File: src/rtl/branch_predictor.sv
// ---------------------------------------------------------------------------
// branch_predictor
//
// Direct-mapped, flop-based branch target buffer with 2-bit saturating
// direction counters for the 5-stage RV32I pipeline. It supplies a predicted
// next PC to the IF-stage PC-select mux every cycle. It learns from branches
// and jumps resolved in EX, and it reports mispredictions plus the correct
// redirect PC.
//
// Ports
//   i_clk, i_rst_n     clock / asynchronous active-low reset
//   i_if_pc            PC being fetched (lookup address)
//   o_pred_taken       predicted taken for i_if_pc (combinational)
//   o_pred_pc          predicted next PC for i_if_pc (combinational)
//   i_upd_*            resolution of a branch/jump in EX
//   o_mispred          combinational mispredict flag for the current update
//   o_redirect_pc      correct next PC for the current update
//   o_br_cnt           saturating count of accepted updates (registered)
//   o_miss_cnt         saturating count of mispredictions (registered)
// ---------------------------------------------------------------------------
module branch_predictor #(
    parameter int ENTRIES = 16
) (
    input  logic        i_clk,
    input  logic        i_rst_n,
    input  logic [31:0] i_if_pc,
    output logic        o_pred_taken,
    output logic [31:0] o_pred_pc,
    input  logic        i_upd_vld,
    input  logic        i_upd_jmp,
    input  logic [31:0] i_upd_pc,
    input  logic        i_upd_taken,
    input  logic [31:0] i_upd_target,
    input  logic        i_upd_pred_taken,
    input  logic [31:0] i_upd_pred_pc,
    output logic        o_mispred,
    output logic [31:0] o_redirect_pc,
    output logic [31:0] o_br_cnt,
    output logic [31:0] o_miss_cnt
);

    localparam int IDX_W = $clog2(ENTRIES);
    localparam int TAG_W = 32 - IDX_W - 2;

    // Saturating helpers
    function automatic logic [1:0] ctr_inc(input logic [1:0] c);
        return (c == 2'b11) ? 2'b11 : c + 2'b01;
    endfunction

    function automatic logic [1:0] ctr_dec(input logic [1:0] c);
        return (c == 2'b00) ? 2'b00 : c - 2'b01;
    endfunction

    function automatic logic [31:0] cnt_inc(input logic [31:0] c);
        return (c == 32'hFFFF_FFFF) ? c : c + 32'd1;
    endfunction

    // Table state
    logic             valid_q  [ENTRIES];
    logic             jmp_q    [ENTRIES];
    logic [TAG_W-1:0] tag_q    [ENTRIES];
    logic [31:0]      target_q [ENTRIES];
    logic [1:0]       ctr_q    [ENTRIES];

    logic [31:0] br_cnt_q;
    logic [31:0] miss_cnt_q;

    // Lookup (zero latency, no bypass from a same-cycle update)
    logic [IDX_W-1:0] if_idx;
    logic [TAG_W-1:0] if_tag;
    logic             if_hit;
    logic             pred_taken;

    assign if_idx     = i_if_pc[IDX_W+1:2];
    assign if_tag     = i_if_pc[31:IDX_W+2];
    assign if_hit     = valid_q[if_idx] && (tag_q[if_idx] == if_tag);
    // Gating with reset keeps the fetch path at PC+4 while reset is held,
    // independent of how the table flops settle.
    assign pred_taken = i_rst_n && if_hit && (jmp_q[if_idx] || ctr_q[if_idx][1]);

    assign o_pred_taken = pred_taken;
    assign o_pred_pc    = pred_taken ? target_q[if_idx] : i_if_pc + 32'd4;

    // Mispredict / redirect
    logic mispred;

    always_comb begin
        mispred = 1'b0;
        if (i_upd_vld) begin
            if (i_upd_taken) mispred = (i_upd_pred_pc != i_upd_target);
            else             mispred = i_upd_pred_taken;
        end
    end

    assign o_mispred     = mispred;
    assign o_redirect_pc = (i_upd_vld && i_upd_taken) ? i_upd_target : i_upd_pc + 32'd4;

    // Update
    logic [IDX_W-1:0] upd_idx;
    logic [TAG_W-1:0] upd_tag;
    logic             upd_hit;

    assign upd_idx = i_upd_pc[IDX_W+1:2];
    assign upd_tag = i_upd_pc[31:IDX_W+2];
    assign upd_hit = valid_q[upd_idx] && (tag_q[upd_idx] == upd_tag);

    always_ff @(posedge i_clk or negedge i_rst_n) begin
        if (!i_rst_n) begin
            for (int i = 0; i < ENTRIES; i++) begin
                valid_q[i]  <= 1'b0;
                jmp_q[i]    <= 1'b0;
                tag_q[i]    <= '0;
                target_q[i] <= '0;
                ctr_q[i]    <= 2'b01;
            end
        end else if (i_upd_vld) begin
            if (upd_hit) begin
                if (i_upd_jmp) begin
                    ctr_q[upd_idx]    <= 2'b11;
                    target_q[upd_idx] <= i_upd_target;
                    jmp_q[upd_idx]    <= 1'b1;
                end else if (i_upd_taken) begin
                    ctr_q[upd_idx]    <= ctr_inc(ctr_q[upd_idx]);
                    target_q[upd_idx] <= i_upd_target;
                end else begin
                    ctr_q[upd_idx]    <= ctr_dec(ctr_q[upd_idx]);
                end
            end else if (i_upd_taken) begin
                // Allocation evicts whatever aliased entry was there.
                valid_q[upd_idx]  <= 1'b1;
                jmp_q[upd_idx]    <= i_upd_jmp;
                tag_q[upd_idx]    <= upd_tag;
                target_q[upd_idx] <= i_upd_target;
                ctr_q[upd_idx]    <= i_upd_jmp ? 2'b11 : 2'b10;
            end
        end
    end

    // Statistics counters
    always_ff @(posedge i_clk or negedge i_rst_n) begin
        if (!i_rst_n) begin
            br_cnt_q   <= '0;
            miss_cnt_q <= '0;
        end else if (i_upd_vld) begin
            br_cnt_q <= cnt_inc(br_cnt_q);
            if (mispred) miss_cnt_q <= cnt_inc(miss_cnt_q);
        end
    end

    assign o_br_cnt   = br_cnt_q;
    assign o_miss_cnt = miss_cnt_q;

endmodule

File: config.mk
export PLATFORM = asap7
export DESIGN_NAME = branch_predictor
export DESIGN_NICKNAME = d
export VERILOG_FILES = /design/src/rtl/branch_predictor.sv
export SDC_FILE = /design/constraint.sdc
export NUM_CORES = 2
export LEC_CHECK = 0
export ABC_AREA = 1
export BUFFER_PORTS_ARGS = -buffer_cell BUFx2_ASAP7_75t_R
export CAP_MARGIN = 0
export CORE_UTILIZATION = 44
export CORNER = WC
export DETAILED_ROUTE_END_ITERATION = 8
export PLACE_DENSITY = 0.7
export SKIP_LAST_GASP = 1
export SYNTH_ARGS = -nofsm -noshare
export SYNTH_HDL_FRONTEND = slang
export SYNTH_SLANG_ARGS = --single-unit
File: constraint.sdc
# times in ps, capacitances in fF
create_clock -name i_clk -period 2270 [get_ports i_clk]
set_clock_uncertainty 20 [all_clocks]
set_input_delay 454 -clock i_clk [delete_from_list [all_inputs] [get_ports i_clk]]
set_output_delay 454 -clock i_clk [all_outputs]
set_load 0.5 [all_outputs]
Yosys cells after proc, flatten, opt, wreduce, memory -nomap -nowiden:

Index checks and enable logic that the tools add are counted.

* memories: 0
* input port bits: 134
* flip-flop bits (word level): 1056
* bits in latches: 0
* bits in writable memories: 0
* ROM bits: 0

* $lt $le $gt $ge: 3
* bitwise operators: 8
* div/mod/pow operators: 0
* add/subtract/negate cells: 6
* reduce and logical (&&, ||, !) cells: 14
* $mul: 0
* multiplexer cells: 55
* shifts and indexed selects: 0
* eq/ne operators: 7

Operators by type and width (count)
* 512-bit 2-to-1 mux: 3
* 512-bit bitwise mux: 1
* 416-bit bitwise mux: 1
* 32-bit 2-to-1 mux: 9
* 26-bit binary-select mux with 4-bit select: 2
* 26-bit 2-to-1 mux: 5
* 32-bit binary-select mux with 4-bit select: 1
* 32-bit demux with 4-bit select: 1
* 26-bit demux with 4-bit select: 1
* 32-bit bitwise mux: 3
* 32-bit by 1-bit adder with 32-bit output (second input constant): 2
* 32-bit by 3-bit adder with 32-bit output (second input constant): 2
* 32-bit equality test (second input constant): 2
* 26-bit equality test: 2
* 16-bit 2-to-1 mux: 3
* 32-bit inequality test: 1
* 16-bit OR: 2
* 32-bit OR: 1
* 2-bit binary-select mux with 4-bit select: 2
* 16-bit bitwise mux: 1
* 2-bit 2-to-1 mux: 7
* 1-bit binary-select mux with 4-bit select: 3
* 5-bit greater-or-equal comparator (second input constant): 2
* 1-bit 2-to-1 mux: 10
* 15 further kinds: 26

Depth between registers and ports, before layout:

* depth after elaboration: 10
* mapped depth: 22
* gate-level depth less buffers: 17

Least setup slack after synthesis:

Ideal clock, no wire load.

* path type: input -> output
* start point: in i_if_pc[2]
* end point: out o_pred_pc[10]
* stages: 15
* required time: 1796.0 ps
* data arrival time: 1076.5 ps
* setup slack: 719.5 ps
* cells stage by stage: BUFx2 NAND2x1 INVx1 BUFx2 AO22x1 OAI21x1 AND3x1 NOR2x1 XOR2x2 NOR2x1 NAND2x1 NOR3x1 NAND2x2 BUFx2 OAI21x1

* word-level cells in the longest chain between the ends: 9
* elaborated cells between the ends (all ways): 23

RTL lines
* start: declaration: line 26 `input logic [31:0] i_if_pc,`
* 4-bit NOT with 5-bit output (not written as such): line 76, 79, 82
* 26-bit binary-select mux with 4-bit select: line 76 `assign if_hit = valid_q[if_idx] && (tag_q[if_idx] == if_tag);`
* 26-bit 2-to-1 mux (not written as such) (2 in a row): line 76
* 26-bit equality test: line 76
* 1-bit logical AND: line 76
* 1-bit logical AND (2 in a row): line 79 `assign pred_taken = i_rst_n && if_hit && (jmp_q[if_idx] || ctr_q[if_idx][1]);`
* 32-bit 2-to-1 mux *: line 82 `assign o_pred_pc = pred_taken ? target_q[if_idx] : i_if_pc + 32'd4;`
* end: declaration: line 28 `output logic [31:0] o_pred_pc,`

Mark *: on every way between the ends. The rest lies on a longest branch, timed or not. The select of a mux whose other input is x is not followed.

Worst setup path in the final report:

* start point: in i_if_pc[2]
* end point: out o_pred_pc[13]

Same word-level chain as after synthesis.

==> reports/metrics.cfg <==
[outcome]
outcome = finished, violations left
violations = slew limit

[drt]
drtAntennaViolNets = 0
drc_errors = 0
wl_m2_um = 10400
viasPerCell = 8.61
detail_route.wl_per_cell_um = 3.50
wl_um = 33900
drtIter0Drc = 1823
dr_wl_m4_um = 6030
drt-pass1-iter-count = 5
wl_m3_um = 16500
vias = 83400

[worst_setup_path]
path_class = in -> out
cp_cell_sequence = BUFx6f -> NAND2x1 -> BUFx2 -> BUFx5 -> OA21x2 -> OAI21x1 -> OAI21x1 -> AOI21x1 -> NOR2x1 -> AND2x2 -> NOR2x1 -> NAND2x1 -> NOR2x1 -> NAND2x1 -> NOR2x1 -> NAND2x2 -> INVx2 -> AOI21x1 -> BUFx2
arrival_ps = 1498
crit_buf_inv = 5
cpMostUsedCell = NOR2x1
endpoint_kind = output pin
crit_slowest_cell = BUFx5
start_kind = primary input
crit_required_ps = 1796
path_max_fanout = 52
max_stage_delay_ps = 134
critical-path-top-delay-family = buffers and inverters

[global_routing]
grt_pass1_vias = 71300
grt_usage = 0.149
grt_max_degree = 90
grt-ovfl-total = 0
grt_pass1_wl_um = 47500

[finish]
diodes = 0
nets = 9316
num-fill-cells = 12100
drive_gt1_frac = 0.159
final_common_cell = OAI21x1
layout_common_cells = OAI21x1, INVx1, DFFASRHQNx1, TIEHIx1, NOR2x1
syn_to_final_growth_pct = 7.66

[synth]
syn-cell-area_mm2 = 0.00107
syn-instance-count = 8227
synth_seq_cells = 1056
synth-main-ff-cell = DFFASRHQNx1
ys_types = 43
ys_seq_area_frac = 0.373
avgSynthCellArea_um2 = 0.131
synth-async-reset-ratio = 1.00
synth_warnings = 1

[floorplan]
initial_core_util = 0.443
die_h_um = 51.4
coreArea_mm2 = 0.00243
die-area_mm2 = 0.00264
ios = 264
rows = 182
die_w_um = 51.4

[power]
power_density_mw_per_mm2 = 1190
p_total_mw = 1.37
p_leak_nw = 10500
vdd_drop_max_v = 0.000697

[placed_design]
dp.final_hpwl_um = 22400
portBuffers = 263
gp_congestion = 0.619
pre_cts_slack_ps = 322

[sta]
hold_viol = 0
fin_tns_setup_ps = 0
rsz0062_at_grt = false
worst_hold_slack_ps = 61.2
fin_ws_ps = 298
finalMaxSlewViolations = 51
fin_crit_sh = 0.869
tightest_slew_ps = 370
max_freq_ghz = 0.507
setup_viol = 0
slew_headroom = -0.155
period_minus_slack_ps = 1972

[hold_path]
hold_path_class = reg -> reg

[clocking]
cts.repair.resized = 0
htreeDepth = 3
cts_buffer_depth = 3
cts_setup_buffers = 0
clk_pin_slew_ps = 22
cts_hold_buf = 0
cts_buffers = 66
cts_root_buffer = BUFx16f
clk_latency_ps = 138
cts_sinks = 1056
cts_tree = done

[flow_run]
maxCapViolations = 0

metal layers:
layer	GRT usage	part of all wire
M6	0.00347	0.0029
M2	0.335	0.31
M4	0.0612	0.18
M5	0.0277	0.027
M7	0.0000415	0
M3	0.305	0.49
Yosys cell counts, types with 14 or more instances:
cell type,number,share of area
AO22x1,131,0.016
OA22x2,21,0.0028
AOI21x1,320,0.035
NAND3x1,73,0.011
NAND2x1,692,0.056
OR3x1,38,0.0031
NOR2x1,806,0.066
OA21x2,466,0.044
AO221x1,75,0.010
AOI22x1,44,0.0060
INVx1,1227,0.050
AND4x1,17,0.0016
OAI21x1,1717,0.19
BUFx2,432,0.029
DFFASRHQNx1,1056,0.37
BUFx3,146,0.012
BUFx4f,26,0.0028
NOR3x1,28,0.0042
AND2x2,148,0.012
AND3x1,153,0.012
NAND2x2,14,0.0019
OAI22x1,22,0.0030
XNOR2x2,18,0.0027
OA211x2,32,0.0035
XOR2x2,136,0.020
AO21x1,295,0.024
power breakdown:
part	internal (mW)	total (mW)	leakage, nW	switching [mW]
sequential	0.463	0.518	2400	0.0524
clock	0.249	0.420	744	0.170
combinational	0.168	0.434	7390	0.258
worst register-to-register path: cells and delay by family (launching register included):
family          cells  stage delay, ps
buf+inv             3             261
simple gates        8             558
compound gates      5             146
flops               1             101
through the flow:
stage | area, um^2 | utilization | cells
2_1_floorplan | 1120 | - | 9282
3_3_place_gp | 1120 | 0.463 | 9570
3_5_place_dp | 1120 | 0.463 | 9570
4_1_cts | 1160 | 0.477 | 9683
5_1_grt | 1160 | 0.477 | 9683
6_report | 1160 | 0.477 | 9683
area by class of cell:
| class | instances | area [um^2] | share of cell area |
|---|---|---|---|
| clock inverter | 22 | 3.41 | 0.00295 |
| multi-input combinational | 5301 | 569 | 0.492 |
| clock buffer | 91 | 31.5 | 0.0272 |
| inverter | 1233 | 55.1 | 0.0476 |
| sequential | 1056 | 400 | 0.346 |
| tap | 456 | 13.3 | 0.0115 |
| tie | 1056 | 46.2 | 0.0399 |
| timing repair buffer | 468 | 38.3 | 0.0331 |
sequential cells by signal (all words and copies together), names as in the netlist:
signal and count:
valid_q 16, o_br_cnt 32, ctr_q 32, jmp_q 16, tag_q 416, target_q 512
o_miss_cnt 32
cells by family after synthesis:
family / after synthesis / share of synthesized area
AOI/OAI and AO/OA: 3143 / 0.334
xor gates and xnor gates: 154 / 0.0230
adders and majority gates: 1 / 0.000122
buffers and inverters: 1869 / 0.0982
DFF: 1056 / 0.373
other: 1 / 0.0000407
and+or+nand+nor: 2003 / 0.172
final timing paths:
path                            cells past startpoint  startpoint  slack [ps]       endpoint
worst max-delay path                               19  i_if_pc[2]         298  o_pred_pc[13]
worst min-delay path                                1  valid_q[3]          61     valid_q[3]
worst max register to register                     16  tag_q[141]        1166  target_q[239]
worst min register to register                      1  valid_q[3]          61     valid_q[3]
max in group asynchronous                           6     i_rst_n        1161     tag_q[236]
min in group asynchronous                           1     i_rst_n         303  target_q[287]
Power figures use the tool's default switching activity.
